$ cat config.mk
export PLATFORM = ihp-sg13g2
export DESIGN_NAME = mem_ctrl_flat
export DESIGN_NICKNAME = d
export VERILOG_FILES = /design/src/rtl/mem_ctrl_if.sv /design/src/rtl/mem_ctrl.sv /design/src/flat_wrapper.sv
export SDC_FILE = /design/constraint.sdc
export NUM_CORES = 1
export LEC_CHECK = 0
export BUFFER_PORTS_ARGS = -buffer_cell sg13g2_buf_1
export CAP_MARGIN = 0
export CORE_ASPECT_RATIO = 0.75
export CORE_MARGIN = 20
export CORE_UTILIZATION = 37
export CTS_CLUSTER_DIAMETER = 50
export DETAILED_ROUTE_END_ITERATION = 8
export SKIP_CTS_REPAIR_TIMING = 1
export SLEW_MARGIN = 20
export SYNTH_ARGS = -nofsm -noshare
export SYNTH_HDL_FRONTEND = slang
export SYNTH_SLANG_ARGS = --single-unit
$ cat constraint.sdc
create_clock -name clk -period 1.4 [get_ports clk]
set_input_delay 0.42 -clock clk [delete_from_list [all_inputs] [get_ports clk]]
set_output_delay 0.42 -clock clk [all_outputs]
set_load 0.02 [all_outputs]
$ cat src/rtl/mem_ctrl_if.sv
// mem_ctrl_if: MEM-stage load/store request bus between the pipeline
// (master) and the memory controller (slave).
//   read_i       load type: 0 none, 1 LB, 2 LH, 3 LW, 4 LBU, 5 LHU
//   write_i      store type: 0 none, 1 SB, 2 SH, 3 SW
//   addr_i       byte address of the request
//   wdata_i      store data, low 1/2/4 bytes used
//   read_busy_o  load in progress
//   write_busy_o store in progress
//   finish_o     one-cycle completion pulse
//   read_data_o  extended load result, valid with finish_o after a load
interface mem_ctrl_if;
  logic [2:0]  read_i;
  logic [1:0]  write_i;
  logic [31:0] addr_i;
  logic [31:0] wdata_i;
  logic        read_busy_o;
  logic        write_busy_o;
  logic        finish_o;
  logic [31:0] read_data_o;

  modport master (
    output read_i, write_i, addr_i, wdata_i,
    input  read_busy_o, write_busy_o, finish_o, read_data_o
  );

  modport slave (
    input  read_i, write_i, addr_i, wdata_i,
    output read_busy_o, write_busy_o, finish_o, read_data_o
  );
endinterface

$ cat src/rtl/mem_ctrl.sv
// mem_ctrl: responder for MEM-stage loads/stores over a byte-wide
// synchronous RAM, one byte per cycle, little-endian.
// Ports:
//   clk, rst     clock (rising edge), synchronous active-high reset
//   bus          mem_ctrl_if.slave request/response bus
//   ram_a_o      RAM byte address (low RAM_AW bits of the byte address)
//   ram_dout_o   RAM write byte
//   ram_wr_o     RAM write enable
//   ram_din_i    RAM read byte, valid one cycle after ram_a_o
module mem_ctrl #(
  parameter int RAM_AW = 17
) (
  input  logic              clk,
  input  logic              rst,
  mem_ctrl_if.slave         bus,
  output logic [RAM_AW-1:0] ram_a_o,
  output logic [7:0]        ram_dout_o,
  output logic              ram_wr_o,
  input  logic [7:0]        ram_din_i
);

  typedef enum logic [2:0] {
    S_IDLE    = 3'd0,
    S_RD      = 3'd1,
    S_RD_LAST = 3'd2,
    S_WR      = 3'd3,
    S_DONE    = 3'd4
  } state_e;

  // Sign/zero extension of the assembled load word by load type.
  function automatic logic [31:0] extend_load(input logic [2:0] kind, input logic [31:0] w);
    logic [31:0] r;
    case (kind)
      3'd1:    r = {{24{w[7]}}, w[7:0]};
      3'd2:    r = {{16{w[15]}}, w[15:0]};
      3'd4:    r = {24'd0, w[7:0]};
      3'd5:    r = {16'd0, w[15:0]};
      default: r = w;
    endcase
    return r;
  endfunction

  state_e            state_q, state_d;
  logic [2:0]        kind_q, kind_d;
  logic [RAM_AW-1:0] addr_q, addr_d;
  logic [31:0]       wdata_q, wdata_d;
  logic [2:0]        n_q, n_d;       // bytes in this transfer
  logic [2:0]        idx_q, idx_d;   // next byte offset to address
  logic [1:0]        cap_q, cap_d;   // next byte slot to capture
  logic [31:0]       data_q, data_d;
  logic [31:0]       read_data_q, read_data_d;
  logic              read_busy_q, read_busy_d;
  logic              write_busy_q, write_busy_d;
  logic              finish_q, finish_d;
  logic [RAM_AW-1:0] ram_a_q, ram_a_d;
  logic [7:0]        ram_dout_q, ram_dout_d;
  logic              ram_wr_q, ram_wr_d;

  logic              wr_req_s;
  logic              rd_req_s;
  logic [31:0]       word_s;
  logic [RAM_AW-1:0] next_a_s;

  assign wr_req_s = (bus.write_i != 2'd0);
  assign rd_req_s = (bus.read_i >= 3'd1) && (bus.read_i <= 3'd5);
  // Truncating before the add gives the same low bits as a 32-bit add.
  assign next_a_s = addr_q + RAM_AW'(idx_q);

  // State and datapath registers with synchronous reset.
  always_ff @(posedge clk) begin
    if (rst) begin
      state_q      <= S_IDLE;
      kind_q       <= 3'd0;
      addr_q       <= '0;
      wdata_q      <= 32'd0;
      n_q          <= 3'd0;
      idx_q        <= 3'd0;
      cap_q        <= 2'd0;
      data_q       <= 32'd0;
      read_data_q  <= 32'd0;
      read_busy_q  <= 1'b0;
      write_busy_q <= 1'b0;
      finish_q     <= 1'b0;
      ram_a_q      <= '0;
      ram_dout_q   <= 8'd0;
      ram_wr_q     <= 1'b0;
    end else begin
      state_q      <= state_d;
      kind_q       <= kind_d;
      addr_q       <= addr_d;
      wdata_q      <= wdata_d;
      n_q          <= n_d;
      idx_q        <= idx_d;
      cap_q        <= cap_d;
      data_q       <= data_d;
      read_data_q  <= read_data_d;
      read_busy_q  <= read_busy_d;
      write_busy_q <= write_busy_d;
      finish_q     <= finish_d;
      ram_a_q      <= ram_a_d;
      ram_dout_q   <= ram_dout_d;
      ram_wr_q     <= ram_wr_d;
    end
  end

  // Next-state and output logic for the transfer sequencer.
  always_comb begin
    state_d      = state_q;
    kind_d       = kind_q;
    addr_d       = addr_q;
    wdata_d      = wdata_q;
    n_d          = n_q;
    idx_d        = idx_q;
    cap_d        = cap_q;
    data_d       = data_q;
    read_data_d  = read_data_q;
    read_busy_d  = read_busy_q;
    write_busy_d = write_busy_q;
    finish_d     = 1'b0;
    ram_a_d      = ram_a_q;
    ram_dout_d   = ram_dout_q;
    ram_wr_d     = ram_wr_q;
    // Captured bytes merged with the byte arriving this cycle.
    word_s = data_q;
    word_s[{cap_q, 3'b000} +: 8] = ram_din_i;

    case (state_q)
      S_IDLE, S_DONE: begin
        if (wr_req_s || rd_req_s) begin
          addr_d  = bus.addr_i[RAM_AW-1:0];
          wdata_d = bus.wdata_i;
          ram_a_d = bus.addr_i[RAM_AW-1:0];
          idx_d   = 3'd1;
          cap_d   = 2'd0;
          data_d  = 32'd0;
        end else begin
          state_d = S_IDLE;
        end
        // A store wins over a simultaneous load.
        if (wr_req_s) begin
          state_d      = S_WR;
          kind_d       = 3'd0;
          write_busy_d = 1'b1;
          ram_wr_d     = 1'b1;
          ram_dout_d   = bus.wdata_i[7:0];
          case (bus.write_i)
            2'd1:    n_d = 3'd1;
            2'd2:    n_d = 3'd2;
            default: n_d = 3'd4;
          endcase
        end else if (rd_req_s) begin
          state_d     = S_RD;
          kind_d      = bus.read_i;
          read_busy_d = 1'b1;
          case (bus.read_i)
            3'd1, 3'd4: n_d = 3'd1;
            3'd2, 3'd5: n_d = 3'd2;
            default:    n_d = 3'd4;
          endcase
        end else begin
          kind_d = kind_q;
        end
      end
      S_RD: begin
        // The first RD cycle has no data back yet.
        if (idx_q != 3'd1) begin
          data_d = word_s;
          cap_d  = cap_q + 2'd1;
        end else begin
          cap_d = cap_q;
        end
        if (idx_q == n_q) begin
          state_d = S_RD_LAST;
        end else begin
          ram_a_d = next_a_s;
          idx_d   = idx_q + 3'd1;
        end
      end
      S_RD_LAST: begin
        read_data_d = extend_load(kind_q, word_s);
        read_busy_d = 1'b0;
        finish_d    = 1'b1;
        state_d     = S_DONE;
      end
      S_WR: begin
        if (idx_q == n_q) begin
          ram_wr_d     = 1'b0;
          write_busy_d = 1'b0;
          finish_d     = 1'b1;
          state_d      = S_DONE;
        end else begin
          ram_a_d    = next_a_s;
          ram_dout_d = wdata_q[{idx_q[1:0], 3'b000} +: 8];
          idx_d      = idx_q + 3'd1;
        end
      end
      default: begin
        state_d = S_IDLE;
      end
    endcase
  end

  assign bus.read_busy_o  = read_busy_q;
  assign bus.write_busy_o = write_busy_q;
  assign bus.finish_o     = finish_q;
  assign bus.read_data_o  = read_data_q;
  assign ram_a_o          = ram_a_q;
  assign ram_dout_o       = ram_dout_q;
  assign ram_wr_o         = ram_wr_q;

endmodule

$ cat src/flat_wrapper.sv
// flat-port wrapper written by rule: the top's interface ports become plain ports
module mem_ctrl_flat 
#(
  parameter int RAM_AW = 17
)
  (clk, rst, ram_a_o, ram_dout_o, ram_wr_o, ram_din_i, bus_read_i, bus_write_i, bus_addr_i, bus_wdata_i, bus_read_busy_o, bus_write_busy_o, bus_finish_o, bus_read_data_o);
  mem_ctrl_if bus_i ();
  input  logic clk;
  input  logic rst;
  output logic [RAM_AW-1:0] ram_a_o;
  output logic [7:0] ram_dout_o;
  output logic ram_wr_o;
  input  logic [7:0] ram_din_i;
  input wire logic [$bits(bus_i.read_i)-1:0] bus_read_i;
  input wire logic [$bits(bus_i.write_i)-1:0] bus_write_i;
  input wire logic [$bits(bus_i.addr_i)-1:0] bus_addr_i;
  input wire logic [$bits(bus_i.wdata_i)-1:0] bus_wdata_i;
  output wire logic [$bits(bus_i.read_busy_o)-1:0] bus_read_busy_o;
  output wire logic [$bits(bus_i.write_busy_o)-1:0] bus_write_busy_o;
  output wire logic [$bits(bus_i.finish_o)-1:0] bus_finish_o;
  output wire logic [$bits(bus_i.read_data_o)-1:0] bus_read_data_o;
  assign bus_i.read_i = bus_read_i;
  assign bus_i.write_i = bus_write_i;
  assign bus_i.addr_i = bus_addr_i;
  assign bus_i.wdata_i = bus_wdata_i;
  assign bus_read_busy_o = bus_i.read_busy_o;
  assign bus_write_busy_o = bus_i.write_busy_o;
  assign bus_finish_o = bus_i.finish_o;
  assign bus_read_data_o = bus_i.read_data_o;
  mem_ctrl #(.RAM_AW(RAM_AW)) u_core (.clk(clk), .rst(rst), .bus(bus_i), .ram_a_o(ram_a_o), .ram_dout_o(ram_dout_o), .ram_wr_o(ram_wr_o), .ram_din_i(ram_din_i));
endmodule
**After elaboration in Yosys (flattened, before gate mapping)**

Index checks and enable logic that the tools add are counted.

- Add/sub/neg operators: 4
- Multiply operators: 0
- Divide/modulo/power cells: 0
- $lt $le $gt $ge: 2
- Equality and inequality tests: 26
- Shifts and indexed selects: 3
- Mux-type cells: 37
- Bitwise gates (word level): 0
- Reduce and logical (&&, ||, !) cells: 21

Operators by type and width:

| operator | count |
|---|---|
| $pmux 32 s4 | 1 |
| $mux 32 | 2 |
| $pmux 32 s2 | 1 |
| $mux 17 | 2 |
| $pmux 17 s2 | 1 |
| $mux 3 | 11 |
| $bwmux 32 | 1 |
| $shift 8x7->32 const A | 1 |
| $shiftx 32x6->8 | 1 |
| $shiftx 8x7->32 | 1 |
| $pmux 3 s2 | 3 |
| $reduce_and 3->1 | 6 |
| $add 17x3->17 | 1 |
| $mux 8 | 2 |
| $pmux 8 s2 | 1 |
| $eq 3x3->1 const B | 5 |
| $eq 3x2->1 const B | 4 |
| $ne 2x1->1 const B | 6 |
| $pmux 3 s4 | 1 |
| $reduce_bool 2->1 | 6 |
| $eq 3x1->1 const B | 3 |
| $reduce_or 2->1 | 4 |
| $neg 5->7 | 1 |
| $ne 2x2->1 const B | 3 |
| other kinds (17) | 25 |

- Bits in registers: 155
- Latch bits: 0
- RAM bits: 0
- Bits in read-only memories: 0
- Output and inout bits: 61
- Logic and storage cells: 107
- Memories: 0

**Longest topological paths before layout**

Gate-level depths: netlist of the first run.

- Depth in word-level cells: 7
- Gate-level depth with buffers: 9
- Gate-level depth less buffers: 5

**Worst setup path before layout of the first run**

OpenSTA, ideal clock, no wires.

- Path kind: input port to flip-flop
- Start: input port bus_write_i[0]
- End: register u_core.data_q[26]
- Arrival: 1123 ps
- Slack: 150 ps
- Cell stages on the path: 8
- Path buffers: 3
- Cell sequence: or2_1 -> buf_1 -> nand2_1 -> and2_1 -> buf_4 -> buf_2 -> nand3_1 -> a21oi_1

- Longest elaborated chain between the ends: 4

Ends and longest elaborated chain:

| element | RTL line | source |
|---|---|---|
| start: declaration | flat_wrapper.sv:15 | `input wire logic [$bits(bus_i.write_i)-1:0] bus_write_i;` |
| $reduce_bool 2->1 | mem_ctrl.sv:64 | `assign wr_req_s = (bus.write_i != 2'd0);` |
| $logic_or 1x1->1 | mem_ctrl.sv:129 | `if (wr_req_s \|\| rd_req_s) begin` |
| $ne 2x1->1 (no source line) | -- |  |
| $reduce_and 3->1 (no source line) | -- |  |
| end signal: assignment | mem_ctrl.sv:95 | `data_q <= data_d;` |
| end: declaration | mem_ctrl.sv:50 | `logic [31:0] data_q, data_d;` |

Every way passes these cells.
A chain may end at the register's enable or synchronous reset.

**Worst setup path in the final report of the first run**

- Start: register u_core.idx_q[2]
- End: register u_core.ram_a_q[6] (netlist: u_core.ram_a_o[6])

- Longest elaborated chain between the ends: 3
- Elaborated cells on any way between the ends: 6
- Those cells by class: add/sub (1); eq/ne (2); mux (2); reduce/logical (1)

Ends and longest elaborated chain:

| element | RTL line | source |
|---|---|---|
| start: declaration | mem_ctrl.sv:48 | `logic [2:0] idx_q, idx_d;` |
| start signal: assignment | mem_ctrl.sv:93 | `idx_q <= idx_d;` |
| $add 17x3->17 / $eq 3x3->1 (equally long branches) | mem_ctrl.sv:67, mem_ctrl.sv:172, mem_ctrl.sv:186 |  |
| $mux 17 / $ne 2x2->1 (equally long branches) | -- |  |
| $pmux 17 s2 / $reduce_and 3->1 (equally long branches) | -- |  |
| end signal: assignment | mem_ctrl.sv:100 | `ram_a_q <= ram_a_d;` |
| end: declaration | mem_ctrl.sv:55 | `logic [RAM_AW-1:0] ram_a_q, ram_a_d;` |

Parallel ways exist; a longest one is shown, timed or not. The select of a mux whose other input is x is not followed.

==> results by group, run 1 <==
Clocking
  – Clock tree buffer depth: 3
  – Cts bufs inserted: 49
  – CTS tree: built
  – Clock-pin slew on the worst setup and hold paths: 30 ps
  – H-tree Lvls: 5
  – Root Buffer: buf_8
  – Worst-Skew Late Latency: 370 ps
  – Clock sinks: 155

Placement
  – Placement Cell Area: 0.0176 sq mm
  – # port buffers: 124
  – DP Wirelength: 25300 microns
  – Final GP Congestion: 0.535

STA
  – Tightest Pin Transition: approximately 370 ps
  – Tmin final: around 1300 ps
  – Fmax: between 700 and 800 MHz
  – Clock Skew: 5.51 ps
  – Rel. slew slack: a little under nine tenths
  – Final Hold Fails: 0
  – Final period util: roughly 95%
  – Max-slew violations: 0
  – Pins over their fanout limit: 1
  – Final setup vio count: 0

Finish
  – Multi-input logic area: 0.00639 sq mm
  – Area Overhead vs Synth: 26.4%
  – Layout filler cell count: between 2000 and 2500
  – Antenna Cells: 0
  – Total Nets Final: ~1400
  – Share of cells above drive strength 1: 11.5%
  – Seq. cell area: 0.00760 sq mm
  – Post-route cell area: 0.0192 sq mm

Floorplan
  – Tapcells: 0
  – Cell Rows: 45
  – Core Box Area: slightly below 0.04 sq mm
  – Die height: 215 microns
  – Starting density of the core: 38.3%
  – IO Pins: 140
  – DIE WIDTH: ~270 microns
  – Die area: between 0.05 and 0.06 sq mm

Global routing
  – First-pass GRT wire length: 50200 microns
  – Vias in the first global route: 7489
  – Initial antenna violation count: 0
  – Largest net degree at the start of global routing: 17
  – Total gr overflow: 0
  – Overall Global Routing Usage: 7.28%

Flow run
  – Max_cap viols: 0

Hold path
  – Hold Path Class: in -> reg
  – Hold path start: bus_wdata_i[19]

Worst setup path
  – CP peak stage delay: 260 ps
  – Worst Path Buf+Inv: 3
  – Cell mode on critical path: buf_1
  – RR Startpoint: u_core.idx_q[2]$_SDFFE_PP0P_
  – Critical Path Source Type: flop
  – Crit. Startpoint: u_core.idx_q[2]$_SDFFE_PP0P_
  – CP cell instances: buf_1, a221oi_1, buf_2, buf_1, nor4_1, o21ai_1, a21oi_1
  – Worst path arrival time: 1570 ps
  – Crit path kind: reg -> reg
  – Worst path top cell family by delay: compound AO/OA/AOI/OAI gates
  – Crit. End Element: flop
  – CP max stage cell: a221oi_1
  – Required time of the critical path: ~1600 ps
  – Worst Path Max Fanout: 6

Power and ir drop
  – Maximum vdd drop: 0.0128 V
  – Clock Power Share: 32.2%
  – Design internal power: ~12 mW
  – Power Dens Cells: 799 mW/mm^2
  – NetSw: 3.61 mW
  – Comb pwr share: 21.2%
  – P_leak: between 1000 and 1500 nW
  – Power after layout: between 15 and 20 mW
  – Switching Share: a little under a quarter
  – Sequential power share: 46.5%

Synth
  – Number of synthesized register bits: 155
  – Mapped cell area: 0.0152 sq mm
  – Synth Instances: 882
  – Yosys top cell by area: dfrbpq_1
  – Yosys cell types: 38
  – Synth warnings: 1
  – Main flop type after synthesis: dfrbpq_1
  – Commonest cells in the netlist: 155 x dfrbpq_1, 136 x a21oi_1, 136 x nand2_1
  – Count leader, synth: dfrbpq_1
  – Avg Inst Size Synth: 17.2 sq um
  – Area contributors post-synth: dfrbpq_1 50%, a21oi_1 8.1%, nand2_1 6.5%, mux2_1 5.6%, buf_8 3.0%
  – Seq/Total Area, Yosys: 50.0%
  – Synth top area share: 50.0%

Drt
  – Pre-Repair DR Iteration Count: 4
  – Post-DRT Antenna Nets: 0
  – Vias post-DR: roughly 7000
  – DRC: 0
  – Final WL: roughly 32000 microns
  – Via-to-Cell Ratio: ~5.5
  – Detailed router's first-iteration violation count: 266
  – Wirelength per Cell: 25.4 microns

Status
  – Outcome: finished with violations
  – Failing checks: max-fanout violations
worst paths after layout:
check	depth (start not counted)	slack, ps	endpoint
max reg2reg	7	70	u_core.ram_a_o[6]$_SDFFE_PP0P_
max	7	70	u_core.ram_a_o[6]$_SDFFE_PP0P_
min reg2reg	2	300	u_core.wdata_q[19]$_SDFFE_PP0P_
min	3	220	u_core.wdata_q[19]$_SDFFE_PP0P_
cell families (layout without fill, tap and decap cells):
group                  after synthesis  in the layout  share of synthesized area, %
buffers and inverters              104            342                          7.90
multiplexers                        55             55                          7.63
other                                1            155                        0.0478
AND/OR/NAND/NOR                    324            324                          18.3
flip-flops                         155            155                          50.0
AO/OA/AOI/OAI                      230            230                          14.9
XOR/XNOR                            13             13                          1.24
per-layer routing:
layer	track usage, %	wire, microns	vias to the layer above
Metal2	17.4	17000	3134
Metal3	12.3	15000	76
Metal5	0	0	-
Metal1	-	-	3822
Metal4	0	371	0
worst reg2reg max path, stage delays in order (launching register included):
cell      delay (ps)
dfrbpq_2         220
buf_1            120
a221oi_1         260
buf_2            160
buf_1            150
nor4_1            80
o21ai_1          130
a21oi_1           90
state kept, by name, indices dropped and copies added, names as in the netlist:
register and cells:
u_core.cap_q 2, u_core.idx_q 3, u_core.n_q 3, u_core.data_q 32
u_core.bus.read_data_o 32, u_core.addr_q 17, u_core.wdata_q 32, u_core.ram_dout_o 8
u_core.state_q 3, u_core.kind_q 3, u_core.bus.finish_o 1, u_core.bus.read_busy_o 1
u_core.bus.write_busy_o 1, u_core.ram_a_o 17
power groups by stage:
stage | logic (mW) | clock network (mW) | registers [mW]
6_report | 3.26 | 4.94 | 7.13
3_3_place_gp | 3.21 | 0 | 7.17
2_1_floorplan | 2.07 | 0 | 7.29
5_1_grt | 3.58 | 5.22 | 7.18
4_1_cts | 3.27 | 5.01 | 7.14
3_5_place_dp | 3.25 | 0 | 7.18
cells in the final DEF (no fill, tap or decap), types with 2 or more instances in the layout:
cell / n
nor3_1: 30
or3_1: 3
and4_1: 2
buf_2: 24
nor2b_2: 3
nor4_1: 7
nor2_2: 2
mux4_1: 8
or2_1: 3
xnor2_1: 10
nand2_1: 136
mux2_1: 47
a221oi_1: 5
buf_4: 7
and2_1: 6
buf_16: 16
inv_1: 24
tiehi: 155
a21oi_2: 20
dfrbpq_1: 153
dfrbpq_2: 2
a21oi_1: 136
nand2_2: 10
a22oi_1: 20
buf_8: 57
nand3b_1: 9
nand4_1: 3
nor2b_1: 15
o21ai_1: 48
nand3_1: 47
nor3_2: 4
xor2_1: 3
buf_1: 214
nor2_1: 39
area by class of cell:
cell class	instances	area share [%]
sequential	155	39.6
multi-input combinational	622	33.3
timing repair buffer	269	12.7
clock buffer	49	7.84
tie	155	5.86
inverter	19	0.539
clock inverter	5	0.142
through the flow:
stage | util [%] | TNS, ps | worst slack, ps | hold WS (ps) | cells
after detailed placement | 44.4 | -1420 | -67.9 | 287 | 1216
after floorplan | - | 0 | 150 | 273 | 1036
after global routing | 48.4 | -1.62 | -1.62 | 194 | 1274
final | 48.4 | 0 | 74.4 | 222 | 1274
after global placement | 44.4 | -718 | -49.3 | 283 | 1216
after CTS | 48.2 | 0 | 17.9 | 195 | 1270
Note: power is estimated with default switching activity, not from simulation.
==> run 2: changes to the inputs <==
--- a/config.mk
+++ b/config.mk
@@ -5,6 +5,7 @@
 export SDC_FILE = /design/constraint.sdc
 export NUM_CORES = 1
 export LEC_CHECK = 0
+export ABC_AREA = 1
 export BUFFER_PORTS_ARGS = -buffer_cell sg13g2_buf_1
 export CAP_MARGIN = 0
 export CORE_ASPECT_RATIO = 0.75
@@ -12,6 +13,7 @@
 export CORE_UTILIZATION = 37
 export CTS_CLUSTER_DIAMETER = 50
 export DETAILED_ROUTE_END_ITERATION = 8
+export HOLD_SLACK_MARGIN = 0.08
 export SKIP_CTS_REPAIR_TIMING = 1
 export SLEW_MARGIN = 20
 export SYNTH_ARGS = -nofsm -noshare
==> run 2 against run 1 <==
  * The run ends with max-fanout violations, negative setup slack unresolved
  * Worst hold slack got worse by 11 ps
  * Power up 15%
  * Non-clock buffer count rose by 16
  * Clock skew is essentially flat
  * Largest power group unchanged
==> results by group, run 2 <==
Finish
  – Total Nets Final: 1393 (+3.2%)
  – Most frequent cells in the layout: 233 x buf_1, 155 x tiehi, 153 x dfrbpq_1
  – Post-route cell area: 0.0184 sq mm (-4.1%)
  – Final non-filler cell total: 1317 (+3.4%)
  – Antenna Cells: 0 (unchanged)
  – Area Overhead vs Synth: 34.1%
  – Share of cells above drive strength 1: 9.19% (-2.4 points)
  – Seq. cell area: 0.00760 sq mm (unchanged)
  – Most common cell after layout, fill and taps aside: buf_1
  – Multi-input logic area: 0.00498 sq mm (-22%)
  – Layout filler cell count: 2107 (-11%)

Synth
  – Synth Instances: 890 (+0.91%)
  – Simple-gate share of the synthesized area: 13.8% (-4.5 points)
  – Seq/Total Area, Yosys: 55.3% (+5.3 points)
  – Avg Inst Size Synth: 15.4 sq um (-10%)
  – Main flop type after synthesis: dfrbpq_1
  – Area fraction in compound gates after synthesis: 21.7% (+6.8 points)
  – Main combinational cell family by area after synthesis: compound AO/OA/AOI/OAI gates
  – Synth top area share: 55.3% (+5.3 points)
  – Number of synthesized register bits: 155 (unchanged)
  – Xor-xnor portion of the synthesized cell area: 0.635% (-0.61 points)
  – Mux contribution to synthesized area: 0% (-7.6 points)
  – Mapped cell area: 0.0137 sq mm (-9.6%)
  – Commonest cells in the netlist: 155 x dfrbpq_1, 136 x a21oi_1, 128 x nand2_1
  – Synth warnings: 1 (unchanged)
  – Yosys top cell by area: dfrbpq_1
  – Area contributors post-synth: dfrbpq_1 55%, a21oi_1 9.0%, o21ai_1 7.5%, nand2_1 6.8%, inv_1 4.8%
  – Yosys cell types: 29 (-24%)
  – Count leader, synth: dfrbpq_1

Placement
  – Placed cell count: 1260 (+3.6%)
  – Pre-CTS WS: -278 ps (-210 ps)
  – Final GP Congestion: 0.525 (-1.9%)
  – Placement Cell Area: 0.0168 sq mm (-4.6%)
  – # port buffers: 124 (unchanged)
  – DP Wirelength: 23200 microns (-8.0%)

STA
  – Fmax: 591 MHz (-22%)
  – Rel. slew slack: 83.0% (-2.4 points)
  – Final WS setup: -292 ps (-366 ps)
  – Tightest Pin Transition: 426 ps (+59.4 ps)
  – Final setup vio count: 12 (+12)
  – Pins over their fanout limit: 1 (unchanged)
  – Final period util: 121% (+26 points)
  – Unrepaired setup endpoints after global routing: true
  – Final Hold Fails: 0 (unchanged)
  – Clock Skew: 5.06 ps (-0.447 ps)
  – Max-slew violations: 0 (unchanged)
  – Tmin final: 1690 ps (+366 ps)

Worst setup path
  – Worst path arrival time: 1940 ps (+370 ps)
  – RR Startpoint: u_core.idx_q[0]$_SDFFE_PP0P_
  – Critical Path Source Type: flop
  – CP peak stage delay: 180 ps (-80 ps)
  – Crit. End Element: flop
  – Worst Path Max Fanout: 3 (-3)
  – CP max stage cell: dfrbpq_1
  – Crit path kind: reg -> reg
  – CP cell instances: nand2_2, o21ai_1, nand2_2, nand2_2, nand4_1, nor3_2, nand4_1, nor3_2, nand2_2, nor2_2, nand3_1, nand3_1, nand2_2, a21oi_2
  – R2R cell count: 14 (+7)
  – Reg-to-reg endpoint: u_core.ram_a_o[16]$_SDFFE_PP0P_
  – Crit. Startpoint: u_core.idx_q[0]$_SDFFE_PP0P_
  – Required time of the critical path: 1640 ps (about the same)
  – Cell mode on critical path: nand2_2
  – Flop-to-flop setup slack: -290 ps (-370 ps)

Hold path
  – Hold path start: bus_wdata_i[15]
  – Worst hold stages: 3 (unchanged)
  – Hold Path Class: in -> reg
  – Hold EP: u_core.wdata_q[15]$_SDFFE_PP0P_

Floorplan
  – Die area: 0.0542 sq mm (-8.1%)
  – IO Pins: 140 (unchanged)
  – DIE WIDTH: 262 microns (-4.2%)
  – Starting density of the core: 38.1% (-0.19 points)
  – Die height: 207 microns (-4.0%)
  – Cell Rows: 43 (-4.4%)
  – Core Box Area: 0.0360 sq mm (-9.2%)
  – Tapcells: 0 (unchanged)

Drt
  – Top Layer Used: Metal4
  – Pre-Repair DR Iteration Count: 5 (+1)
  – Metal4 WL: 566 microns (+53%)
  – Final WL: 29900 microns (-7.6%)
  – WL Metal2: 16000 microns (-5.6%)
  – Post-DRT Antenna Nets: 0 (unchanged)
  – DRC: 0 (unchanged)
  – Wirelength per Cell: 22.7 microns (-11%)
  – Via-to-Cell Ratio: 5.29 (-4.2%)
  – Detailed router's first-iteration violation count: 325 (+22%)
  – Vias post-DR: 6962 (-1.0%)
  – Metal3 WL: 13300 microns (-11%)

Power and ir drop
  – Comb pwr share: 26.2% (+5.0 points)
  – P_leak: 1200 nW (-13%)
  – Clock Power Share: 28.1% (-4.1 points)
  – Maximum vdd drop: 0.0139 V (+9.0%)
  – NetSw: 4.72 mW (+31%)
  – Power Dens Cells: 957 mW/mm^2 (+20%)
  – Power after layout: 17.6 mW (+15%)
  – Design internal power: 12.9 mW (+9.9%)
  – Sequential power share: 45.7% (-0.8 points)
  – Switching Share: 26.8% (+3.3 points)

Clocking
  – Clock sinks: 155 (unchanged)
  – Clock-pin slew on the worst setup and hold paths: 30 ps (about the same)
  – H-tree Lvls: 5 (unchanged)
  – Root Buffer: buf_8
  – Worst-Skew Late Latency: 370 ps (about the same)
  – Cts bufs inserted: 49 (unchanged)
  – Clock tree buffer depth: 3 (unchanged)
  – CTS tree: built

Flow run
  – Max_cap viols: 0 (unchanged)

Global routing
  – Largest net degree at the start of global routing: 17 (unchanged)
  – Vias in the first global route: 7245 (-3.3%)
  – Overall Global Routing Usage: 7.32% (+0.036 points)
  – Initial antenna violation count: 0 (unchanged)
  – Total gr overflow: 0 (unchanged)
  – First-pass GRT wire length: 46700 microns (-7.0%)

Status
  – Failing checks: max-fanout violations, negative setup slack
  – Outcome: finished with violations
[run 2: cell count changes in the layout (fill, tap and decap cells not counted), sizes merged, moves of 12 or more]
cell,previous run,this run
nor2b,18,1
mux2,47,0
nand3,47,20
inv,24,126
buf,318,334
nand2,146,134
nor3,34,9
o21ai,48,113
a221oi,5,28
a21oi,156,137
[run 2: how the worst max path moves through the flow]
stage                                            endpoint  cells past startpoint  slack, ps
after floorplan           u_core.ram_a_o[16]$_SDFFE_PP0P_                     14       -260
after global placement    u_core.ram_a_o[16]$_SDFFE_PP0P_                     13       -210
after detailed placement  u_core.ram_a_o[15]$_SDFFE_PP0P_                     14       -280
after CTS                 u_core.ram_a_o[16]$_SDFFE_PP0P_                     13       -310
after global routing      u_core.ram_a_o[16]$_SDFFE_PP0P_                     13       -420
final                     u_core.ram_a_o[16]$_SDFFE_PP0P_                     14       -290
[run 2: cells by family (layout without fill, tap and decap cells)]
family                    count (synthesis)  count (layout)
DFF                                     155             155
and+or+nand+nor                         236             236
xor gates and xnor gates                  6               6
AOI/OAI and AO/OA                       305             305
other                                     1             155
buffers and inverters                   187             460
[run 2: per-stage QoR]
stage               hold WS (ps)  utilization, %  setup TNS (ps)
CTS                          186            50.9           -1720
floorplan                    269               -            -858
global placement             281            46.6           -5120
global route                 183            51.0           -5460
detailed placement           284            46.6           -8870
finish                       211            51.0           -1650
[run 2: area by class of cell]
class | count | area share [%]
clock inverters | 5 | 0.148
multi-input cells | 547 | 27.1
repair buffers | 285 | 13.6
clock buffers | 49 | 8.18
flip-flops and latches | 155 | 41.3
inverters | 121 | 3.61
tie cells | 155 | 6.11
[run 2: power by group through the flow]
stage                     Clock [mW]  Combinational (mW)  Sequential, mW
after floorplan                    0                2.29            8.33
after detailed placement           0                4.60            8.11
after global routing            5.21                5.14            8.15
after CTS                       5.00                4.64            8.06
after global placement             0                4.55            8.08
final                           4.94                4.61            8.05
[run 2: routing by layer]
layer,track usage (%),vias up
Metal1,-,3821
Metal2,18.0,3041
Metal4,0.0487,0
Metal5,0,-
Metal3,11.9,100
[run 2: worst max-delay path, delay by kind of cell (launching register included)]
family,cells,cell delay [ps]
DFF,1,180
and+or+nand+nor,12,1160
AOI/OAI and AO/OA,2,230
==> run 3: changes to the inputs <==
--- a/config.mk
+++ b/config.mk
@@ -11,9 +11,10 @@
 export CORE_ASPECT_RATIO = 0.75
 export CORE_MARGIN = 20
 export CORE_UTILIZATION = 37
-export CTS_CLUSTER_DIAMETER = 50
+export CTS_CLUSTER_DIAMETER = 40
 export DETAILED_ROUTE_END_ITERATION = 8
 export HOLD_SLACK_MARGIN = 0.08
+export PLACE_DENSITY = 0.61
 export SKIP_CTS_REPAIR_TIMING = 1
 export SLEW_MARGIN = 20
 export SYNTH_ARGS = -nofsm -noshare
==> run 3 against run 2 <==
  * Maximum frequency up 2.3%
  * Critical path type unchanged
  * Highest routed layer unchanged
  * Clock power down 1%
  * Sequential power is essentially flat
  * Combinational power is essentially flat
  * Critical endpoint is now u_core.ram_a_o[15]$_SDFFE_PP0P_
  * The run still ends with max-fanout violations, negative setup slack unresolved
==> results by group, run 3 (synthesis gave the netlist of run 2 again) <==
Finish
  – Layout filler cell count: 2140 (+1.6%)
  – Antenna Cells: 0 (unchanged)
  – Share of cells above drive strength 1: 9.27% (+0.083 points)
  – Post-route cell area: 0.0183 sq mm (-0.33%)
  – Most frequent cells in the layout: 244 x buf_1, 155 x tiehi, 154 x dfrbpq_1
  – Multi-input logic area: 0.00503 sq mm (+0.98%)
  – Most common cell after layout, fill and taps aside: buf_1
  – Area Overhead vs Synth: 33.7%
  – Seq. cell area: 0.00760 sq mm (about the same)
  – Final non-filler cell total: 1316 (-0.076%)
  – Total Nets Final: 1392 (-0.072%)

STA
  – Unrepaired setup endpoints after global routing: true
  – Rel. slew slack: 83.5% (+0.50 points)
  – Clock Skew: 6.39 ps (+1.32 ps)
  – Final Hold Fails: 0 (unchanged)
  – Tightest Pin Transition: 413 ps (-12.5 ps)
  – Final setup vio count: 9 (-3)
  – Final period util: 118% (-2.7 points)
  – Pins over their fanout limit: 1 (unchanged)
  – Fmax: 604 MHz (+2.3%)
  – Max-slew violations: 0 (unchanged)
  – Final WS setup: -255 ps (+37.5 ps)
  – Tmin final: 1650 ps (-37.5 ps)

Worst setup path
  – Critical Path Source Type: flop
  – Crit path kind: reg -> reg
  – Worst Path Max Fanout: 3 (unchanged)
  – CP max stage cell: dfrbpq_1
  – R2R cell count: 14 (unchanged)
  – Setup crit end: u_core.ram_a_o[15]$_SDFFE_PP0P_
  – Worst Path Buf+Inv: 1 (+1)
  – Crit. Startpoint: u_core.addr_q[0]$_SDFFE_PP0P_
  – CP cell instances: nand2_2, o21ai_1, nand2_2, nand2_2, nand4_1, nor3_2, nand4_1, nor3_2, nand2_2, nor2_2, inv_1, nand2_2, nand3_1, a21oi_2
  – Cell mode on critical path: nand2_2
  – Worst path top cell family by delay: simple AND/OR/NAND/NOR gates
  – RR Startpoint: u_core.addr_q[0]$_SDFFE_PP0P_
  – Reg-to-reg endpoint: u_core.ram_a_o[15]$_SDFFE_PP0P_
  – CP peak stage delay: 190 ps (about the same)
  – Flop-to-flop setup slack: -250 ps (+40 ps)
  – Required time of the critical path: 1640 ps (about the same)
  – Critical path depth: 14 (unchanged)
  – Crit. End Element: flop
  – Worst path arrival time: 1900 ps (-40 ps)

Floorplan
  – IO Pins: 140 (unchanged)
  – Tapcells: 0 (unchanged)
  – Cell Rows: 43 (unchanged)
  – Core Box Area: 0.0360 sq mm (unchanged)
  – DIE WIDTH: 262 microns (unchanged)
  – Die area: 0.0542 sq mm (unchanged)
  – Die height: 207 microns (unchanged)
  – Starting density of the core: 38.1% (unchanged)

Clocking
  – Root Buffer: buf_8
  – CTS tree: built
  – Clock-pin slew on the worst setup and hold paths: 30 ps (about the same)
  – Worst-Skew Late Latency: 370 ps (about the same)
  – H-tree Lvls: 5 (unchanged)
  – Clock sinks: 155 (unchanged)
  – Cts bufs inserted: 49 (unchanged)
  – Clock tree buffer depth: 3 (unchanged)

Drt
  – Final WL: 29900 microns (about the same)
  – Wirelength per Cell: 22.7 microns (about the same)
  – Pre-Repair DR Iteration Count: 4 (-1)
  – Vias post-DR: 6953 (-0.13%)
  – Post-DRT Antenna Nets: 0 (unchanged)
  – DRC: 0 (unchanged)
  – Via-to-Cell Ratio: 5.28 (about the same)
  – Detailed router's first-iteration violation count: 203 (-38%)

Global routing
  – Initial antenna violation count: 0 (unchanged)
  – Largest net degree at the start of global routing: 17 (unchanged)
  – First-pass GRT wire length: 46200 microns (-1.1%)
  – Overall Global Routing Usage: 7.29% (-0.027 points)
  – Total gr overflow: 0 (unchanged)
  – Vias in the first global route: 7253 (+0.11%)

Status
  – Outcome: finished with violations
  – Failing checks: max-fanout violations, negative setup slack

Power and ir drop
  – P_leak: 1190 nW (-0.40%)
  – Maximum vdd drop: 0.0407 V (+190%)
  – Power Dens Cells: 958 mW/mm^2 (+0.18%)

Flow run
  – Max_cap viols: 0 (unchanged)

Placement
  – Placed cell count: 1249 (-0.87%)
  – # port buffers: 124 (unchanged)
  – Final GP Congestion: 0.519 (-1.2%)
  – Placement Cell Area: 0.0166 sq mm (-1.2%)
  – DP Wirelength: 23300 microns (+0.18%)

Hold path
  – Hold Path Class: in -> reg
run 3: worst min path at each step:
stage	start	to	slack, ps	depth (start not counted)
global route	bus_wdata_i[30]	u_core.wdata_q[30]$_SDFFE_PP0P_	170	3
finish	bus_wdata_i[16]	u_core.wdata_q[16]$_SDFFE_PP0P_	210	3
CTS	bus_wdata_i[8]	u_core.wdata_q[8]$_SDFFE_PP0P_	190	3
detailed placement	u_core.wdata_q[5]$_SDFFE_PP0P_	u_core.wdata_q[5]$_SDFFE_PP0P_	280	2
global placement	u_core.wdata_q[1]$_SDFFE_PP0P_	u_core.wdata_q[1]$_SDFFE_PP0P_	280	2
floorplan	u_core.wdata_q[0]$_SDFFE_PP0P_	u_core.wdata_q[0]$_SDFFE_PP0P_	270	2
run 3: where the power goes:
group | total (mW) | internal (mW) | switching [mW]
sequential | 8.06 | 7.66 | 0.400
clock | 4.89 | 3.39 | 1.50
combinational | 4.62 | 1.82 | 2.80
total | 17.6 | 12.9 | 4.70
run 3: layer usage:
metal / global-route usage (%) / vias up / part of all wire [%] / wire (microns)
Metal5: 0 / - / 0 / 0
Metal4: 0.0244 / 0 / 1.9 / 555
Metal3: 12.3 / 94 / 46 / 13700
Metal2: 17.4 / 3044 / 52 / 15700
Metal1: - / 3815 / - / -
run 3: worst min-delay path, cell delays in order:
cell	delay [ps]
buf_1	50
inv_1	30
a21oi_1	50
run 3: cell type report:
type | count | area share [%]
timing repair buffer | 284 | 13.0
clock inverter | 5 | 0.148
inverter | 121 | 3.64
clock buffer | 49 | 8.20
tie | 155 | 6.13
sequential | 155 | 41.4
multi-input combinational | 547 | 27.4
run 3: through the flow:
step	TNS [ps]	power, mW	util, %	hold slack [ps]	setup WS [ps]
6_report	-1100	17.6	50.9	211	-255
5_1_grt	-2560	18.5	50.9	172	-438
4_1_cts	-1370	17.6	50.3	185	-256
3_5_place_dp	-27240	12.6	46.1	285	-321
3_3_place_gp	-22630	12.6	46.1	280	-262
2_1_floorplan	-858	10.6	-	269	-260
